--- config.mk ---
export PLATFORM = asap7
export DESIGN_NAME = sl_bus_arbiter_flat
export DESIGN_NICKNAME = d
export VERILOG_FILES = /design/src/rtl/sl_bus_arbiter_pkg.sv /design/src/rtl/sl_bus_arbiter_if.sv /design/src/rtl/sl_bus_arbiter_rr.sv /design/src/rtl/sl_bus_arbiter.sv /design/src/flat_wrapper.sv
export SDC_FILE = /design/constraint.sdc
export NUM_CORES = 1
export LEC_CHECK = 0
export BUFFER_PORTS_ARGS = -buffer_cell BUFx3_ASAP7_75t_R
export CAP_MARGIN = 20
export CORE_MARGIN = 1.2
export CORE_UTILIZATION = 60
export CORNER = TC
export CTS_CLUSTER_DIAMETER = 15
export DETAILED_ROUTE_END_ITERATION = 10
export HOLD_SLACK_MARGIN = 6.0
export PLACE_DENSITY = 0.91
export REMOVE_ABC_BUFFERS = 1
export SLEW_MARGIN = 20
export SYNTH_ARGS = -nofsm -noshare
export SYNTH_HDL_FRONTEND = slang
export SYNTH_SLANG_ARGS = --single-unit
--- constraint.sdc ---
# times in ps, capacitances in fF
create_clock -name clk -period 500 [get_ports clk]
set_input_delay 50 -clock clk [delete_from_list [all_inputs] [get_ports clk]]
set_output_delay 50 -clock clk [all_outputs]
set_load 10 [all_outputs]
--- src/rtl/sl_bus_arbiter_pkg.sv ---
// Shared definitions for the slave-bus arbiter: bus field widths, FSM encodings
// and the registered output beat.
package sl_bus_arbiter_pkg;

  localparam int SL_DATA_WIDTH = 9;
  localparam int SL_BYTE_W     = 8;

  localparam logic [2:0] ST_IDLE    = 3'd0;
  localparam logic [2:0] ST_SETTLE  = 3'd1;
  localparam logic [2:0] ST_FETCH   = 3'd2;
  localparam logic [2:0] ST_LOAD    = 3'd3;
  localparam logic [2:0] ST_HOLD    = 3'd4;
  localparam logic [2:0] ST_RELEASE = 3'd5;

  typedef struct packed {
    logic [SL_BYTE_W-1:0] dat;
    logic                 sof;
    logic                 eof;
  } out_beat_t;

  function automatic logic [SL_BYTE_W-1:0] sl_byte(input logic [SL_DATA_WIDTH-1:0] d);
    return d[SL_BYTE_W-1:0];
  endfunction

endpackage

--- src/rtl/sl_bus_arbiter_if.sv ---
// Shared slave output bus plus the byte stream towards the host TX path.
// master = arbiter side, slave = slaves/sink side.
interface sl_bus_arbiter_if #(
  parameter int NUM_SLAVES = 4,
  parameter int ADDR_WIDTH = 9
);
  import sl_bus_arbiter_pkg::*;

  logic [NUM_SLAVES-1:0]    sl_arb_request;
  logic [NUM_SLAVES-1:0]    sl_arb_grant;
  logic [ADDR_WIDTH-1:0]    sl_addr;
  logic [SL_DATA_WIDTH-1:0] sl_data;
  logic [ADDR_WIDTH-1:0]    sl_tail;
  logic                     sl_latch_tail;
  logic [SL_BYTE_W-1:0]     out_data;
  logic                     out_valid;
  logic                     out_ready;
  logic                     out_sof;
  logic                     out_eof;
  logic                     out_abort;

  modport master (
    input  sl_arb_request, sl_data, sl_tail, out_ready,
    output sl_arb_grant, sl_addr, sl_latch_tail,
           out_data, out_valid, out_sof, out_eof, out_abort
  );

  modport slave (
    output sl_arb_request, sl_data, sl_tail, out_ready,
    input  sl_arb_grant, sl_addr, sl_latch_tail,
           out_data, out_valid, out_sof, out_eof, out_abort
  );

endinterface

--- src/rtl/sl_bus_arbiter_rr.sv ---
// Round-robin picker: one-hot winner is the first request above the last winner,
// combinational from req_i; the pointer only moves when load_i commits a grant.
module sl_bus_arbiter_rr #(
  parameter int NUM_SLAVES = 4
) (
  input  logic                  clk,
  input  logic                  reset,
  input  logic [NUM_SLAVES-1:0] req_i,
  input  logic                  load_i,
  output logic [NUM_SLAVES-1:0] win_o,
  output logic                  any_o
);

  localparam int PTR_W = (NUM_SLAVES > 1) ? $clog2(NUM_SLAVES) : 1;

  logic [PTR_W-1:0] ptr_q, ptr_d, idx;
  logic             found;

  always_comb begin
    win_o = '0;
    found = 1'b0;
    ptr_d = ptr_q;
    idx   = '0;
    // The last winner is scanned last, so a lone requester still wins.
    for (int i = 1; i <= NUM_SLAVES; i++) begin
      idx = PTR_W'((int'(ptr_q) + i) % NUM_SLAVES);
      if (!found && req_i[idx]) begin
        found      = 1'b1;
        win_o[idx] = 1'b1;
        ptr_d      = idx;
      end
    end
    any_o = found;
  end

  always_ff @(posedge clk or posedge reset) begin
    if (reset) begin
      ptr_q <= '0;
    end else if (load_i && found) begin
      ptr_q <= ptr_d;
    end
  end

endmodule

--- src/rtl/sl_bus_arbiter.sv ---
// Grants one slave at a time, streams its frame out at 3 cycles/byte (+3 cycles per frame).
// out_valid/out_data and sl_addr hold while out_ready is low; a dropped request aborts the frame.
module sl_bus_arbiter #(
  parameter int NUM_SLAVES = 4,
  parameter int ADDR_WIDTH = 9
) (
  input logic              clk,
  input logic              reset,
  sl_bus_arbiter_if.master bus
);
  import sl_bus_arbiter_pkg::*;

  logic [2:0]            state_q, state_d;
  logic [NUM_SLAVES-1:0] grant_q, grant_d;
  logic [ADDR_WIDTH-1:0] addr_q, addr_d;
  logic [ADDR_WIDTH-1:0] len_q, len_d;
  out_beat_t             beat_q, beat_d;
  logic                  valid_q, valid_d;
  logic                  latch_q, latch_d;
  logic                  abort_q, abort_d;

  logic [NUM_SLAVES-1:0] win_onehot;
  logic                  win_any;
  logic                  rr_load;
  logic                  req_held;
  logic                  in_frame;
  logic                  last_byte;
  logic                  sl_data_unused;

  sl_bus_arbiter_rr #(.NUM_SLAVES(NUM_SLAVES)) u_rr (
    .clk    (clk),
    .reset  (reset),
    .req_i  (bus.sl_arb_request),
    .load_i (rr_load),
    .win_o  (win_onehot),
    .any_o  (win_any)
  );

  assign req_held  = |(bus.sl_arb_request & grant_q);
  assign in_frame  = state_q inside {ST_SETTLE, ST_FETCH, ST_LOAD, ST_HOLD};
  assign last_byte = (addr_q == len_q - ADDR_WIDTH'(1));
  // Bit 8 of the slave word is slave-side metadata that this path does not forward.
  assign sl_data_unused = bus.sl_data[SL_DATA_WIDTH-1];

  always_comb begin
    state_d = state_q;
    grant_d = grant_q;
    addr_d  = addr_q;
    len_d   = len_q;
    beat_d  = beat_q;
    valid_d = valid_q;
    latch_d = 1'b0;
    abort_d = 1'b0;
    rr_load = 1'b0;

    if (in_frame && !req_held) begin
      abort_d = 1'b1;
      valid_d = 1'b0;
      grant_d = '0;
      addr_d  = '0;
      state_d = ST_IDLE;
    end else begin
      case (state_q)
        ST_IDLE: begin
          if (win_any) begin
            grant_d = win_onehot;
            rr_load = 1'b1;
            state_d = ST_SETTLE;
          end
        end
        ST_SETTLE: begin
          // Bus has had one turnaround cycle; the granted slave now drives sl_tail.
          len_d = bus.sl_tail;
          if (bus.sl_tail == '0) begin
            latch_d = 1'b1;
            state_d = ST_RELEASE;
          end else begin
            state_d = ST_FETCH;
          end
        end
        ST_FETCH: begin
          state_d = ST_LOAD;
        end
        ST_LOAD: begin
          beat_d.dat = sl_byte(bus.sl_data);
          beat_d.sof = (addr_q == '0);
          beat_d.eof = last_byte;
          valid_d    = 1'b1;
          state_d    = ST_HOLD;
        end
        ST_HOLD: begin
          if (bus.out_ready) begin
            valid_d = 1'b0;
            if (last_byte) begin
              latch_d = 1'b1;
              state_d = ST_RELEASE;
            end else begin
              addr_d  = addr_q + ADDR_WIDTH'(1);
              state_d = ST_FETCH;
            end
          end
        end
        ST_RELEASE: begin
          grant_d = '0;
          addr_d  = '0;
          state_d = ST_IDLE;
        end
        default: begin
          grant_d = '0;
          addr_d  = '0;
          valid_d = 1'b0;
          state_d = ST_IDLE;
        end
      endcase
    end
  end

  always_ff @(posedge clk or posedge reset) begin
    if (reset) begin
      state_q <= ST_IDLE;
      grant_q <= '0;
      addr_q  <= '0;
      len_q   <= '0;
      beat_q  <= '0;
      valid_q <= 1'b0;
      latch_q <= 1'b0;
      abort_q <= 1'b0;
    end else begin
      state_q <= state_d;
      grant_q <= grant_d;
      addr_q  <= addr_d;
      len_q   <= len_d;
      beat_q  <= beat_d;
      valid_q <= valid_d;
      latch_q <= latch_d;
      abort_q <= abort_d;
    end
  end

  assign bus.sl_arb_grant  = grant_q;
  assign bus.sl_addr       = addr_q;
  assign bus.sl_latch_tail = latch_q;
  assign bus.out_data      = beat_q.dat;
  assign bus.out_valid     = valid_q;
  assign bus.out_sof       = beat_q.sof & valid_q;
  assign bus.out_eof       = beat_q.eof & valid_q;
  assign bus.out_abort     = abort_q;

endmodule

--- src/flat_wrapper.sv ---
// flat-port wrapper written by rule: the top's interface ports become plain ports
module sl_bus_arbiter_flat import sl_bus_arbiter_pkg::*;
#(
  parameter int NUM_SLAVES = 4,
  parameter int ADDR_WIDTH = 9
)
  (clk, reset, bus_sl_arb_request, bus_sl_data, bus_sl_tail, bus_out_ready, bus_sl_arb_grant, bus_sl_addr, bus_sl_latch_tail, bus_out_data, bus_out_valid, bus_out_sof, bus_out_eof, bus_out_abort);
  sl_bus_arbiter_if #(.NUM_SLAVES(NUM_SLAVES), .ADDR_WIDTH(ADDR_WIDTH)) bus_i ();
  input logic clk;
  input logic reset;
  input wire logic [$bits(bus_i.sl_arb_request)-1:0] bus_sl_arb_request;
  input wire logic [$bits(bus_i.sl_data)-1:0] bus_sl_data;
  input wire logic [$bits(bus_i.sl_tail)-1:0] bus_sl_tail;
  input wire logic [$bits(bus_i.out_ready)-1:0] bus_out_ready;
  output wire logic [$bits(bus_i.sl_arb_grant)-1:0] bus_sl_arb_grant;
  output wire logic [$bits(bus_i.sl_addr)-1:0] bus_sl_addr;
  output wire logic [$bits(bus_i.sl_latch_tail)-1:0] bus_sl_latch_tail;
  output wire logic [$bits(bus_i.out_data)-1:0] bus_out_data;
  output wire logic [$bits(bus_i.out_valid)-1:0] bus_out_valid;
  output wire logic [$bits(bus_i.out_sof)-1:0] bus_out_sof;
  output wire logic [$bits(bus_i.out_eof)-1:0] bus_out_eof;
  output wire logic [$bits(bus_i.out_abort)-1:0] bus_out_abort;
  assign bus_i.sl_arb_request = bus_sl_arb_request;
  assign bus_i.sl_data = bus_sl_data;
  assign bus_i.sl_tail = bus_sl_tail;
  assign bus_i.out_ready = bus_out_ready;
  assign bus_sl_arb_grant = bus_i.sl_arb_grant;
  assign bus_sl_addr = bus_i.sl_addr;
  assign bus_sl_latch_tail = bus_i.sl_latch_tail;
  assign bus_out_data = bus_i.out_data;
  assign bus_out_valid = bus_i.out_valid;
  assign bus_out_sof = bus_i.out_sof;
  assign bus_out_eof = bus_i.out_eof;
  assign bus_out_abort = bus_i.out_abort;
  sl_bus_arbiter #(.NUM_SLAVES(NUM_SLAVES), .ADDR_WIDTH(ADDR_WIDTH)) u_core (.clk(clk), .reset(reset), .bus(bus_i));
endmodule
--- asap7_excerpts/config.mk ---
# Some lines of asap7/config.mk
# The design's config.mk overrides what is set with ?=.
export DONT_USE_CELLS          = *x1p*_ASAP7* *xp*_ASAP7*
export DONT_USE_CELLS          += SDF* ICG*
export MIN_ROUTING_LAYER       ?= M2
export MIN_CLK_ROUTING_LAYER   ?= M4
export MAX_ROUTING_LAYER       ?= M7
--- asap7_excerpts/tech.lef ---
# Some lines of asap7/lef/asap7_tech_1x_201209.lef
LAYER M1
  TYPE ROUTING ;
  DIRECTION VERTICAL ;
  PITCH 0.036 ;
  WIDTH 0.018 ;
END M1
LAYER M2
  TYPE ROUTING ;
  DIRECTION HORIZONTAL ;
  WIDTH 0.018 ;
  PITCH 0.045 0.036 ;
END M2
LAYER M3
  TYPE ROUTING ;
  DIRECTION VERTICAL ;
  PITCH 0.036 ;
  WIDTH 0.018 ;
END M3
LAYER M4
  TYPE ROUTING ;
  DIRECTION HORIZONTAL ;
  PITCH 0.048 ;
  WIDTH 0.024 ;
END M4
LAYER M5
  TYPE ROUTING ;
  DIRECTION VERTICAL ;
  PITCH 0.048 ;
  WIDTH 0.024 ;
END M5
LAYER M6
  TYPE ROUTING ;
  DIRECTION HORIZONTAL ;
  PITCH 0.064 ;
  WIDTH 0.032 ;
END M6
LAYER M7
  TYPE ROUTING ;
  DIRECTION VERTICAL ;
  PITCH 0.064 ;
  WIDTH 0.032 ;
  TYPE ROUTING ;
  DIRECTION VERTICAL ;
END M7
# Some lines of asap7/lef/asap7sc7p5t_28_R_1x_220121a.lef
SITE asap7sc7p5t
  CLASS CORE ;
  SIZE 0.054 BY 0.270 ;
END asap7sc7p5t
--- asap7_excerpts/setRC.tcl ---
# Some lines of asap7/setRC.tcl
# Resistance in kohm and capacitance in fF, per um of wire. Final timing uses extracted values instead.
set_layer_rc -layer M2 -resistance 4.62311E-02 -capacitance 1.84542E-01
set_layer_rc -layer M3 -resistance 3.63251E-02 -capacitance 1.53955E-01
set_layer_rc -layer M4 -resistance 2.03083E-02 -capacitance 1.89434E-01
set_layer_rc -layer M5 -resistance 1.93005E-02 -capacitance 1.71593E-01
set_layer_rc -layer M6 -resistance 1.18619E-02 -capacitance 1.76146E-01
set_layer_rc -layer M7 -resistance 1.25311E-02 -capacitance 1.47030E-01
set_wire_rc -signal -resistance 3.23151E-02 -capacitance 1.73323E-01
set_wire_rc -clock -resistance 5.13971E-02 -capacitance 1.44549E-01
--- asap7_excerpts/cells.lib ---
/* Parts of the Liberty data used for synthesis and timing (excerpt, values as in the source). It
   holds, for a selection of cell families, the type with the most total area after synthesis (run
   1). It also covers part of the worst setup path after synthesis (run 1). Delay tables are given
   for some arcs of that path. Where several tables fit an arc's edges, the slowest sets its delay;
   tables that set no delay on this path are left out. All files have the units and conditions of
   the first. Everything else is left out. */
/* asap7/lib/NLDM/asap7sc7p5t_AO_RVT_TT_nldm_211120.lib.gz */
library (asap7sc7p5t_AO_RVT_TT_nldm_211120) {
  delay_model : table_lookup;
  capacitive_load_unit (1,ff);
  leakage_power_unit : "1pW";
  time_unit : "1ps";
  voltage_unit : "1V";
  input_threshold_pct_fall : 50;
  input_threshold_pct_rise : 50;
  nom_temperature : 25;
  nom_voltage : 0.7;
  output_threshold_pct_fall : 50;
  output_threshold_pct_rise : 50;
  slew_lower_threshold_pct_fall : 10;
  slew_lower_threshold_pct_rise : 10;
  slew_upper_threshold_pct_fall : 90;
  slew_upper_threshold_pct_rise : 90;
  operating_conditions (PVT_0P7V_25C) {
    process : 1;
    temperature : 25;
    voltage : 0.7;
  }
  lu_table_template (delay_template_7x7_x1) {
    variable_1 : input_net_transition;
    variable_2 : total_output_net_capacitance;
  }
  cell (AO21x1_ASAP7_75t_R) {
    area : 0.08748;
    leakage_power () {
      value : 121.333;
    }
    pin (Y) {
      direction : output;
      function : "(A1 * A2) + (B)";
      max_capacitance : 46.08;
    }
    pin (A1) {
      direction : input;
      capacitance : 0.556025;
    }
    pin (A2) {
      direction : input;
      capacitance : 0.57002;
    }
    pin (B) {
      direction : input;
      capacitance : 0.570737;
    }
  }
  cell (AO22x2_ASAP7_75t_R) {
    area : 0.1458;
    pin (Y) {
      direction : output;
      function : "(A1 * A2) + (B1 * B2)";
      max_capacitance : 92.16;
      timing () {
        related_pin : "A2";
        timing_sense : positive_unate;
        timing_type : combinational;
        when : "(A1 * !B1 * B2)";
        cell_rise (delay_template_7x7_x1) {
          index_1 ("5, 10, 20, 40, 80, 160, 320");
          index_2 ("1.44, 2.88, 5.76, 11.52, 23.04, 46.08, 92.16");
          values ( \
            "22.3174, 26.1417, 32.6648, 44.5658, 67.5832, 113.275, 204.476", \
            "23.8295, 27.6489, 34.1777, 46.0731, 69.0947, 114.792, 205.992", \
            "27.1508, 30.9604, 37.4819, 49.395, 72.4177, 118.117, 209.322", \
            "32.9409, 36.7918, 43.3311, 55.2625, 78.3126, 124.014, 215.236", \
            "41.1049, 45.0478, 51.7121, 63.8118, 86.9622, 132.625, 223.804", \
            "52.1774, 56.3911, 63.2026, 75.2371, 98.3969, 144.252, 235.555", \
            "66.4544, 71.2534, 78.4932, 90.7161, 113.777, 159.727, 250.917" \
          );
        }
      }
    }
    pin (A1) {
      direction : input;
      capacitance : 0.510194;
    }
    pin (A2) {
      direction : input;
      capacitance : 0.558678;
    }
    pin (B1) {
      direction : input;
      capacitance : 0.546109;
    }
    pin (B2) {
      direction : input;
      capacitance : 0.584891;
    }
  }
}
/* asap7/lib/NLDM/asap7sc7p5t_OA_RVT_TT_nldm_211120.lib.gz */
library (asap7sc7p5t_OA_RVT_TT_nldm_211120) {
  cell (OA21x2_ASAP7_75t_R) {
    area : 0.10206;
    leakage_power () {
      value : 177.822;
    }
    pin (Y) {
      direction : output;
      function : "(A1 * B) + (A2 * B)";
      max_capacitance : 92.16;
    }
    pin (A1) {
      direction : input;
      capacitance : 0.554684;
    }
    pin (A2) {
      direction : input;
      capacitance : 0.584891;
    }
    pin (B) {
      direction : input;
      capacitance : 0.572654;
    }
  }
}
/* asap7/lib/NLDM/asap7sc7p5t_SEQ_RVT_TT_nldm_220123.lib */
library (asap7sc7p5t_SEQ_RVT_TT_nldm_220123) {
  cell (DFFASRHQNx1_ASAP7_75t_R) {
    area : 0.37908;
    leakage_power () {
      value : 288.555;
    }
    pin (QN) {
      direction : output;
      function : "IQN";
      max_capacitance : 46.08;
    }
    pin (CLK) {
      direction : input;
      capacitance : 0.462899;
    }
    pin (D) {
      direction : input;
      capacitance : 0.561679;
    }
    pin (RESETN) {
      direction : input;
      capacitance : 0.73979;
    }
    pin (SETN) {
      direction : input;
      capacitance : 1.07945;
    }
    ff (IQN,IQNN) {
      clear : "!SETN";
      clocked_on : "CLK";
      next_state : "!D";
      preset : "!RESETN";
    }
  }
}
/* asap7/lib/NLDM/asap7sc7p5t_SIMPLE_RVT_TT_nldm_211120.lib.gz */
library (asap7sc7p5t_SIMPLE_RVT_TT_nldm_211120) {
  lu_table_template (delay_template_7x7_x1) {
    variable_1 : input_net_transition;
    variable_2 : total_output_net_capacitance;
  }
  cell (AND2x4_ASAP7_75t_R) {
    area : 0.1458;
    pin (Y) {
      direction : output;
      function : "(A * B)";
      max_capacitance : 184.32;
      timing () {
        related_pin : "A";
        timing_sense : positive_unate;
        timing_type : combinational;
        cell_rise (delay_template_7x7_x1) {
          index_1 ("5, 10, 20, 40, 80, 160, 320");
          index_2 ("2.88, 5.76, 11.52, 23.04, 46.08, 92.16, 184.32");
          values ( \
            "19.0612, 22.6542, 28.9304, 40.6716, 63.6538, 109.417, 200.8", \
            "20.2724, 23.8726, 30.1487, 41.8927, 64.878, 110.643, 202.022", \
            "22.5396, 26.1256, 32.4097, 44.1391, 67.1405, 112.907, 204.301", \
            "26.273, 29.9718, 36.3177, 48.1194, 71.1089, 116.886, 208.277", \
            "31.665, 35.4162, 41.8738, 53.7463, 76.8391, 122.658, 214.038", \
            "38.6182, 42.5711, 49.1244, 61.0611, 84.1754, 130.051, 221.479", \
            "46.8145, 51.3175, 58.1723, 70.2715, 93.3715, 139.166, 231.21" \
          );
        }
      }
    }
    pin (A) {
      direction : input;
      capacitance : 1.02282;
    }
    pin (B) {
      direction : input;
      capacitance : 0.986417;
    }
  }
  cell (NAND2x1_ASAP7_75t_R) {
    area : 0.08748;
    leakage_power () {
      value : 91.2355;
    }
    pin (Y) {
      direction : output;
      function : "(!A) + (!B)";
      max_capacitance : 46.08;
    }
    pin (A) {
      direction : input;
      capacitance : 0.990183;
    }
    pin (B) {
      direction : input;
      capacitance : 0.990331;
    }
  }
  cell (XNOR2x1_ASAP7_75t_R) {
    area : 0.17496;
    pin (Y) {
      direction : output;
      function : "(A * B) + (!A * !B)";
      max_capacitance : 46.08;
      timing () {
        related_pin : "B";
        timing_sense : positive_unate;
        timing_type : combinational;
        when : "A";
        cell_rise (delay_template_7x7_x1) {
          index_1 ("5, 10, 20, 40, 80, 160, 320");
          index_2 ("0.72, 1.44, 2.88, 5.76, 11.52, 23.04, 46.08");
          values ( \
            "19.3658, 21.4455, 24.9626, 31.2122, 42.8839, 65.7244, 111.225", \
            "20.511, 22.589, 26.14, 32.3842, 44.0577, 66.9062, 112.406", \
            "22.8288, 24.8575, 28.4191, 34.6626, 46.3444, 69.1634, 114.738", \
            "26.5616, 28.6793, 32.3506, 38.7145, 50.4464, 73.3085, 118.831", \
            "32.2689, 34.4642, 38.1911, 44.6538, 56.5189, 79.5159, 125.016", \
            "40.1021, 42.4455, 46.3233, 52.9193, 64.8515, 87.8972, 133.835", \
            "50.396, 53.0835, 57.3346, 64.2145, 76.3749, 99.424, 145.03" \
          );
        }
      }
    }
    pin (A) {
      direction : input;
      capacitance : 1.51956;
    }
    pin (B) {
      direction : input;
      capacitance : 1.51635;
    }
  }
}
# Cells and area after synthesis (run 1), for the excerpt's cell types
[synth_cell_usage] lib_cell="DFFASRHQNx1" count=40 area_um2=15.163
[synth_cell_usage] lib_cell="OA21x2" count=29 area_um2=2.960
[synth_cell_usage] lib_cell="AO21x1" count=26 area_um2=2.274
[synth_cell_usage] lib_cell="NAND2x1" count=22 area_um2=1.925
[synth_cell_usage] lib_cell="XNOR2x1" count=1 area_um2=0.175
[synth_cell_usage] lib_cell="AND2x4" count=1 area_um2=0.146
[synth_cell_usage] lib_cell="AO22x2" count=1 area_um2=0.146
[synth_cell_usage] lib_cell="other types (26)" count=184 area_um2=17.015
[synth_cell_usage] lib_cell="total" count=304 area_um2=39.803

# Worst setup path after synthesis (run 1), arc by arc
# OpenSTA, ideal clock, no wires.
[synth_launch] path_kind="reg-to-reg" launch_clk_at_ps=0.0
[synth_path_arcs] lib_cell="DFFASRHQNx1" pins="CLK to QN" edge_in_out="rise to rise" input_slew_ps=0.0 load_fF=4.10 cell_delay_ps=69.3
[synth_path_arcs] lib_cell="AND4x2" pins="C to Y" edge_in_out="rise to rise" input_slew_ps=49.5 load_fF=4.01 cell_delay_ps=51.0
[synth_path_arcs] lib_cell="AND5x2" pins="E to Y" edge_in_out="rise to rise" input_slew_ps=28.7 load_fF=1.51 cell_delay_ps=44.3
[synth_path_arcs] lib_cell="XNOR2x1" pins="B to Y" edge_in_out="rise to rise" input_slew_ps=17.7 load_fF=1.02 cell_delay_ps=23.2
[synth_path_arcs] lib_cell="AND2x4" pins="A to Y" edge_in_out="rise to rise" input_slew_ps=17.6 load_fF=1.84 cell_delay_ps=20.7
[synth_path_arcs] lib_cell="AND4x2" pins="B to Y" edge_in_out="rise to rise" input_slew_ps=9.5 load_fF=3.24 cell_delay_ps=40.9
[synth_path_arcs] lib_cell="BUFx6f" pins="A to Y" edge_in_out="rise to rise" input_slew_ps=25.0 load_fF=5.10 cell_delay_ps=22.8
[synth_path_arcs] lib_cell="OA21x2" pins="A1 to Y" edge_in_out="rise to rise" input_slew_ps=12.2 load_fF=0.55 cell_delay_ps=21.0
[synth_path_arcs] lib_cell="AO22x2" pins="A2 to Y" edge_in_out="rise to rise" input_slew_ps=8.6 load_fF=0.56 cell_delay_ps=21.1
[synth_capture] arrival_time_ps=314.3 required_ps=480.2 path_slack_ps=165.9

==> flow_summary.ini, run 1 <==
[run_status]
status = finished clean

[setup_path]
startpoint_type = register
path_max_fanout = 13
cp_data_required_time_ps = 536
worstSetupPathType = register to register
ff2ff_path_depth = 7
cp-end-kind = register
arrival_ps = 410

[layout]
syn_to_final_growth_pct = 17.6
drive_above_1_share_pct = 38.2
mostFrequentLayoutCells = BUFx3 (50), DFFASRHQNx1 (40), TIEHIx1 (40)
antenna_cells = 0
fin_cells = 440
final_nets = 406
layout_commonest_cell = BUFx3

[sta]
setup_viol = 0
worst-slew-pin-transition_ps = 212
fin_skew_ps = 5.74
finalMaxSlewViolations = 0
finalCriticalPeriod_ps = 374
relSlewSlack_pct = 33.8
hold_violations = 0
period_share_pct = 74.8
rsz0062_at_grt = false
max_freq_ghz = 2.67
setup_tns_ps = 0

[detailed_routing]
detail-route-antenna-nets = 0
totalWireLength_um = 754
drtPass1Iterations = 3
dr_total_vias = 2992
drt_iter0_drc = 105
wl_per_cell_um = 1.71
route.detailed.drc = 0
viasPerCell = 6.80

[cts]
clock_latency_ps = 55
clockRootBuffer = BUFx2
cts_tree = built
ctsLongestPathBuffers = 2
cts_buffers = 5
postCtsSetupBuffers = 0
cts_resized = 0
path_clk_slew_ps = 37
cts_sinks = 40
ctsHtreeMaxLevel = 2

[grt]
grt_max_degree = 26
globalRoute.totalOverflow = 0
grt_pass1_vias = 2822
grtUsageTotal_pct = 8.35
grt_pass1_wl_um = 1240

[die]
initial_core_util_pct = 62.8
die_area_um2 = 111
fp.dieH_um = 10.5
die_w_um = 10.5
num_io_pins = 51
core_um2 = 63.4
row_count = 29

[synth]
syn_inst = 304
seq_area_frac_synth_pct = 38.1
syn_area_per_cell_um2 = 0.131
synth_area_um2 = 39.8
synth_cell_types = 33
ys_ff_latch = 40
yosys_warnings = 1

[hold_path]
min_path_cells = 2
min_path_type = input port to register

[placement]
dp.cells = 424
place_congestion = 0.560
portBuffers = 49
dpl.hpwl_um = 570

[run]
drv_cap = 0

[power_and_ir_drop]
power.leakage_nw = 35.6
peakVddDrop_mv = 3.10
power_density_nw_per_um2 = 11600
## critical path, stage by stage, from the launching register on
cell	delay, ps
DFFASRHQNx1	83
AND4x2	54
AND3x1	30
XNOR2x2	35
OA211x2	39
AND4x2	36
OAI21x1	40
AO32x1	36
## cell type report
type	instances	area (µm²)
tap	58	1.69
fill	337	16.6
sequential	40	15.2
clock buffer	6	0.569
inverter	39	1.71
multi-input combinational	197	20.8
timing repair buffer	58	4.96
tie	40	1.75
clock inverter	2	0.160
## worst paths after layout
path / start / slack, ps / end
worst max-delay path: u_core.len_q[2] / 126 / u_core.bus.sl_addr[0]
worst min-delay path: bus_sl_tail[3] / 11 / u_core.len_q[3]
worst max register to register: u_core.len_q[2] / 126 / u_core.bus.sl_addr[0]
worst min register to register: u_core.bus.sl_arb_grant[2] / 70 / u_core.bus.sl_arb_grant[2]
max in group asynchronous: reset / 353 / u_core.bus.sl_addr[8]
min in group asynchronous: reset / 41 / u_core.bus.out_data[3]
## registers in the layout, summed over array words and instances, names as in the netlist
register and cells:
u_core.bus.out_data 8, u_core.beat_q 2, u_core.bus.sl_addr 9, u_core.u_rr.ptr_q 2
u_core.bus.sl_arb_grant 4, u_core.len_q 9, u_core.bus.out_valid 1, u_core.bus.out_abort 1
u_core.state_q 3, u_core.bus.sl_latch_tail 1
## per-stage QoR
step | setup WS (ps) | util (%) | hold slack, ps | power [W] | instance area (µm²)
floorplan | 159 | - | 60.1 | 0.000435 | 39.4
global placement | 140 | 71.7 | 71.2 | 0.000487 | 45.5
detailed placement | 131 | 71.7 | 71.8 | 0.000492 | 45.5
CTS | 128 | 72.9 | 6.44 | 0.000542 | 46.2
global route | 115 | 73.8 | 8.03 | 0.000562 | 46.8
finish | 126 | 73.8 | 10.5 | 0.000544 | 46.8
## logic make-up (layout without fill, tap and decap cells)
family	Yosys count	in the layout	share of synthesized area, %
DFF	40	40	38.1
other	1	40	0.110
and+or+nand+nor	89	89	21.8
xor gates and xnor gates	15	15	6.08
buffers and inverters	66	105	9.49
AOI/OAI and AO/OA	93	93	24.4
## cells in the mapped netlist
cell type    number  area share (%)
OA21x2           29             7.4
AND2x2            7             1.5
AND4x1            8             2.1
DFFASRHQNx1      40              38
XNOR2x2           9             3.6
OR4x1             4             1.0
NOR2x1           13             2.9
INVx1            39             4.3
OA211x2          13             3.8
AO22x2            1            0.37
AND2x4            1            0.37
OAI21x1           2            0.59
NAND3x1           1            0.40
AO32x1            9             2.6
AND5x2            1            0.73
AO21x2            6             1.5
BUFx3             2            0.44
XNOR2x1           1            0.44
XOR2x2            5             2.0
AO221x1           2            0.73
OR3x1            11             2.4
BUFx6f            1            0.37
AOI21x1           2            0.59
AND5x1            3            0.88
OR2x2             5             1.1
AND4x2            3            0.88
AO22x1            3            0.99
BUFx2            24             4.4
NAND2x1          22             4.8
NOR3x1            3             1.2
TIEHIx1           1            0.11
AO21x1           26             5.7
AND3x1            7             1.5
## routing by layer
layer | up-vias | share of wire, % | wire, µm | GRT usage (%)
M6 | 0 | 0 | 0 | 0
M3 | 199 | 50 | 380 | 17.5
M5 | 0 | 4.6 | 35 | 2.79
M2 | 1606 | 35 | 262 | 18.4
M4 | 35 | 10 | 76 | 1.85
M7 | - | 0 | 0 | 0
M1 | 1152 | - | - | -
## power breakdown
| group | internal [W] | switching [W] |
|---|---|---|
| registers | 0.000128 | 0.0000382 |
| logic | 0.000145 | 0.000180 |
| clock network | 0.0000204 | 0.0000321 |
| total | 0.000293 | 0.000250 |
## timing repair
| item | CTS | global route |
|---|---|---|
| hold endpoints to repair | 0 | 8 |
| hold buffers | 0 | 8 |
| endpoints found under the setup margin | 0 | 0 |
Power figures use the tool's default switching activity.
==> run 2, diff against run 1 <==
--- a/config.mk
+++ b/config.mk
@@ -8,12 +8,12 @@
 export BUFFER_PORTS_ARGS = -buffer_cell BUFx3_ASAP7_75t_R
 export CAP_MARGIN = 20
 export CORE_MARGIN = 1.2
-export CORE_UTILIZATION = 60
+export CORE_UTILIZATION = 52
 export CORNER = TC
 export CTS_CLUSTER_DIAMETER = 15
 export DETAILED_ROUTE_END_ITERATION = 10
 export HOLD_SLACK_MARGIN = 6.0
-export PLACE_DENSITY = 0.91
+export PLACE_DENSITY = 0.85
 export REMOVE_ABC_BUFFERS = 1
 export SLEW_MARGIN = 20
 export SYNTH_ARGS = -nofsm -noshare
==> constraint.sdc (replaced) <==
# times in ps, capacitances in fF
create_clock -name clk -period 300 [get_ports clk]
set_input_delay 30 -clock clk [delete_from_list [all_inputs] [get_ports clk]]
set_output_delay 30 -clock clk [all_outputs]
set_load 10 [all_outputs]
==> run 2 against run 1 <==
Total power is 83% higher. Sequential cell count stayed put. Register-to-register slack worse by 160 ps. Hold slack worse by 2.8 ps. Die area is 12% higher. Critical endpoint is now u_core.bus.sl_latch_tail. Worst setup slack worse by 160 ps. Sequential power is 47% higher. The run now ends with setup timing unresolved. Wire length is 10% higher. Combinational power is 98% higher. Via count is 9.5% higher.
==> flow_summary.ini, run 2 (synthesized netlist as in run 1, its figures left out) <==
[layout]
fin_util_pct = 71.8
final_nets = 466
syn_to_final_growth_pct = 31.2
antenna_cells = 0
n_fill_cell = 391
layout_commonest_cell = BUFx3
drive_above_1_share_pct = 46.4
mostFrequentLayoutCells = BUFx3 (87), DFFASRHQNx1 (40), TIEHIx1 (40)

[setup_path]
startpoint_type = register
path_max_fanout = 6
cp_data_required_time_ps = 339
arrival_ps = 370
cp-end-kind = register
worstSetupPathType = register to register

[sta]
max_freq_ghz = 3.03
setup_viol = 13
period_share_pct = 110
relSlewSlack_pct = 63.9
finalCriticalPeriod_ps = 330
fin_skew_ps = 5.36
finalMaxSlewViolations = 0
fin_ws_ps = -30.4
hold_ws_ps = 7.70
hold_violations = 0
worst-slew-pin-transition_ps = 116
rsz0062_at_grt = true

[cts]
cts_tree = built
ctsLongestPathBuffers = 2
clock_latency_ps = 55
clockRootBuffer = BUFx2
path_clk_slew_ps = 37
ctsHtreeMaxLevel = 2
cts_sinks = 40
cts_buffers = 5

[power_and_ir_drop]
swShare_pct = 43.3
pwr-share-comb_pct = 64.7
p_total_w = 0.000995
p_sw_w = 0.000431
p_seq_share_pct = 24.5
clockPowerShare_pct = 10.7
peakVddDrop_mv = 4.78
power.leakage_nw = 43.6
p_int_w = 0.000564
power_density_nw_per_um2 = 19100

[detailed_routing]
route.detailed.drc = 0
dr_total_vias = 3275
drtPass1Iterations = 4
viasPerCell = 6.50
detail-route-antenna-nets = 0
drt_iter0_drc = 84
m2Wirelength_um = 280
wl_m4_um = 89
wl_per_cell_um = 1.65
wl_m3_um = 418
totalWireLength_um = 831

[die]
core_um2 = 72.8
die_area_um2 = 124
initial_core_util_pct = 54.7
num_io_pins = 51
row_count = 31
die_w_um = 11.1
fp.dieH_um = 11.1

[grt]
grtUsageTotal_pct = 8.35
grt_max_degree = 41
globalRoute.totalOverflow = 0
grt_pass1_wl_um = 1360
grt_pass1_vias = 3070

[placement]
place_congestion = 0.614
dpl.hpwl_um = 616
pre_cts_ws_ps = -45.4
portBuffers = 49

[run_status]
status = complete, but fails checks
violations = setup timing

[run]
drv_cap = 0

[hold_path]
min_path_type = input port to async pin
==> run 2: cell types whose count changed in the layout (fill, tap and decap cells not counted) <==
cell     before  now
BUFx2        13   33
OAI21x1       2    3
INVx3         1    0
BUFx6f        0    1
INVx4         1    0
BUFx3        50   87
AND4x2        3    4
BUFx10        1    2
BUFx8         0    1
==> run 2: power groups by stage <==
stage / Sequential (W) / Combinational, W / Clock, W
final: 0.000244 / 0.000644 / 0.000107
after global routing: 0.000247 / 0.000668 / 0.000112
after CTS: 0.000244 / 0.000642 / 0.000108
after detailed placement: 0.000254 / 0.000617 / 0
after global placement: 0.000252 / 0.000611 / 0
after floorplan: 0.000273 / 0.000451 / 0
==> run 2: area by class of cell <==
type | instances | area [µm²] | area share (%)
clock buffer | 8 | 0.948 | 1.81
sequential | 40 | 15.2 | 29.0
multi-input combinational | 199 | 21.1 | 40.3
inverter | 39 | 1.71 | 3.27
tie | 40 | 1.75 | 3.35
tap | 62 | 1.81 | 3.46
timing repair buffer | 116 | 9.80 | 18.8
==> run 2: per-stage QoR <==
step | cell area (µm²) | TNS (ps) | std cells
6_report | 52.2 | -285 | 504
5_1_grt | 52.2 | -389 | 504
4_1_cts | 52.1 | -284 | 502
3_5_place_dp | 48.7 | -452 | 463
3_3_place_gp | 48.7 | -369 | 463
2_1_floorplan | 39.4 | -469 | 316
==> run 2: layer usage <==
| layer | up-vias | part of all wire [%] | GRT usage (%) |
|---|---|---|---|
| M6 | 0 | 0 | 0 |
| M2 | 1720 | 34 | 17.5 |
| M5 | 0 | 5.1 | 3.26 |
| M7 | - | 0 | 0 |
| M4 | 50 | 11 | 2.18 |
| M1 | 1277 | - | - |
| M3 | 228 | 50 | 17.6 |
==> run 2: final timing paths <==
check,startpoint,end,slack [ps],cells after the start
max reg2reg,u_core.len_q[1],u_core.bus.sl_latch_tail,-30,9
max in group asynchronous,reset,u_core.len_q[1],260,3
min reg2reg,u_core.bus.sl_arb_grant[1],u_core.bus.sl_arb_grant[1],69,2
min in group clk,bus_sl_data[3],u_core.bus.out_data[3],9,3
max,u_core.len_q[1],u_core.bus.sl_latch_tail,-30,9
min,reset,u_core.state_q[1],8,3
==> run 2: what timing repair did <==
item                                    in CTS  in global routing
gates resized for setup                      1                  0
setup buffers                                4                  1
hold buffers                                25                  3
hold endpoints to repair                    21                  3
gates cloned                                 2                  0
endpoints found under the setup margin      17                 14
pin swaps                                   10                  5
==> run 2: worst max-delay path, cell delays in order (launching register included) <==
cell         delay, ps
DFFASRHQNx1         74
BUFx3               26
XNOR2x2             30
AND3x1              25
OA21x2              21
OA211x2             30
AND4x2              46
BUFx3               25
AO21x1              18
AND2x2              19
==> run 3, diff against run 2 <==
--- a/config.mk
+++ b/config.mk
@@ -7,6 +7,7 @@
 export LEC_CHECK = 0
 export BUFFER_PORTS_ARGS = -buffer_cell BUFx3_ASAP7_75t_R
 export CAP_MARGIN = 20
+export CORE_ASPECT_RATIO = 0.5
 export CORE_MARGIN = 1.2
 export CORE_UTILIZATION = 52
 export CORNER = TC
==> run 3 against run 2 <==
The run still ends with setup timing unresolved. Global-route usage shrank 0.33 points. Sequential power grew 2%. Total power shrank 2.0%. Clock power shrank 16%. Worst setup slack gained 1.3 ps. Sequential share of layout area grew 0.50 points. Utilization shrank 1.6 points. Die area grew 2.1%. Sequential cell count is the same. Cell count shrank 4.4%. Largest cell class unchanged. Highest routed layer unchanged.
==> flow_summary.ini, run 3 (synthesized netlist as in run 1, its figures left out) <==
[sta]
hold_violations = 0
finalCriticalPeriod_ps = 329
setup_viol = 13
fin_ws_ps = -29.1
worst-slew-pin-transition_ps = 129
hold_ws_ps = 8.58
max_freq_ghz = 3.04
relSlewSlack_pct = 59.7
period_share_pct = 110
fin_skew_ps = 3.77
rsz0062_at_grt = true
setup_tns_ps = -301
finalMaxSlewViolations = 0

[setup_path]
cp-end-kind = register
path_buf_inv = 0
cpMaxStageDelayCell = DFFASRHQNx1
path_max_fanout = 9
startpoint_type = register
path_delay_family = compound AO/OA/AOI/OAI gates
worstSetupPathType = register to register
reg2reg_slack_ps = -29
r2r_end = u_core.bus.sl_addr[3]
path_cells = AND4x2, AND3x1, XNOR2x2, OA211x2, AND4x2, OAI21x1, AO22x2
cp_data_required_time_ps = 341
arrival_ps = 370
worst_path_most_repeated_cell = AND4x2
cp-startpoint = u_core.len_q[1]
rr_startpoint = u_core.len_q[1]
ff2ff_path_depth = 7
critPathMaxStageDelay_ps = 70

[power_and_ir_drop]
pwr-share-comb_pct = 65.3
p_sw_w = 0.000436
p_seq_share_pct = 25.5
clockPowerShare_pct = 9.2
p_int_w = 0.000540
swShare_pct = 44.7
power_density_nw_per_um2 = 19000
peakVddDrop_mv = 8.96
power.leakage_nw = 43.9

[detailed_routing]
detail-route-antenna-nets = 0
viasPerCell = 6.82
totalWireLength_um = 829
route.detailed.drc = 0
drt_iter0_drc = 115
drtPass1Iterations = 4
wl_per_cell_um = 1.72
dr_total_vias = 3289

[hold_path]
hold_end = u_core.bus.out_data[4]
min_path_type = input port to register
hold_start = bus_sl_data[4]
min_path_cells = 3

[run_status]
status = complete, but fails checks
violations = setup timing

[cts]
clockRootBuffer = BUFx4
ctsHtreeMaxLevel = 2
ctsLongestPathBuffers = 2
path_clk_slew_ps = 25
cts_buffers = 5
cts_tree = built
cts_sinks = 40
clock_latency_ps = 57

[layout]
layout_commonest_cell = BUFx3
fin_util_pct = 70.2
drive_above_1_share_pct = 46.3
mostFrequentLayoutCells = BUFx3 (87), DFFASRHQNx1 (40), TIEHIx1 (40)
antenna_cells = 0
final_nets = 462
syn_to_final_growth_pct = 29.0

[placement]
portBuffers = 49
pre_cts_ws_ps = -25.9
place_congestion = 0.559
dpl.hpwl_um = 635

[die]
core_um2 = 73.1
fp.dieH_um = 8.59
die_area_um2 = 127
initial_core_util_pct = 54.4
die_w_um = 14.8
row_count = 22
num_io_pins = 51

[grt]
grt_pass1_wl_um = 1340
grtUsageTotal_pct = 8.03
grt_pass1_vias = 2970
globalRoute.totalOverflow = 0
grt_max_degree = 27

[run]
drv_cap = 0
-- run 3: cell count changes in the layout (fill, tap and decap cells not counted) --
cell	change
AO21x1	-1
OAI21x1	-1
INVx3	+3
BUFx4	+5
BUFx8	-1
AND4x2	-1
AO21x2	+1
BUFx2	-10
BUFx10	-2
BUFx6f	+3
-- run 3: power by group through the flow --
| stage | clock, W | sequential (W) | combinational [W] |
|---|---|---|---|
| 3_3_place_gp | 0 | 0.000253 | 0.000608 |
| 3_5_place_dp | 0 | 0.000254 | 0.000617 |
| 5_1_grt | 0.0000959 | 0.000252 | 0.000660 |
| 2_1_floorplan | 0 | 0.000273 | 0.000451 |
| 4_1_cts | 0.0000911 | 0.000249 | 0.000626 |
| 6_report | 0.0000901 | 0.000249 | 0.000637 |
-- run 3: metrics by stage --
| step | total power (W) | cells | cell area, µm² |
|---|---|---|---|
| after global routing | 0.00101 | 482 | 51.3 |
| after detailed placement | 0.000871 | 447 | 48.6 |
| after CTS | 0.000966 | 479 | 51.1 |
| after floorplan | 0.000724 | 316 | 39.4 |
| final | 0.000976 | 482 | 51.3 |
| after global placement | 0.000861 | 447 | 48.6 |
-- run 3: layer usage --
| metal | up-vias | routed length (µm) | track usage, % | share of wire [%] |
|---|---|---|---|---|
| M7 | - | 0 | 0 | 0 |
| M6 | 0 | 0 | 0 | 0 |
| M5 | 0 | 35 | 2.87 | 4.2 |
| M4 | 42 | 100 | 2.06 | 12 |
| M3 | 286 | 397 | 15.4 | 48 |
| M2 | 1697 | 295 | 18.9 | 36 |
| M1 | 1264 | - | - | - |
-- run 3: worst max-delay path by stage --
stage / end / slack, ps / depth (start not counted)
6_report: u_core.bus.sl_addr[3] / -29 / 7
5_1_grt: u_core.bus.sl_addr[5] / -35 / 9
2_1_floorplan: u_core.bus.sl_addr[0] / -41 / 7
3_5_place_dp: u_core.bus.sl_addr[0] / -26 / 7
4_1_cts: u_core.bus.sl_addr[1] / -27 / 8
3_3_place_gp: u_core.bus.sl_addr[1] / -24 / 7
-- run 3: what timing repair did --
action / CTS / global route
hold buffers: 22 / 1
resized for setup: 0 / 1
setup buffers: 2 / 3
endpoints found under the hold margin: 35 / 1
setup endpoints to repair: 13 / 18
pin swaps: 10 / 3
-- run 3: area by class of cell --
| cell class | instances | area, µm² |
|---|---|---|
| sequential | 40 | 15.2 |
| clock buffer | 5 | 0.510 |
| tie | 40 | 1.75 |
| clock inverter | 3 | 0.219 |
| multi-input combinational | 197 | 20.8 |
| timing repair buffer | 114 | 9.87 |
| tap | 44 | 1.28 |
| inverter | 39 | 1.71 |
| fill | 345 | 21.8 |
-- run 3: worst reg2reg max path: cells and delay by family (launching register included) --
family	cells	stage delay (ps)
simple gates	3	102
compound gates	3	107
flops	1	70
xor+xnor	1	35
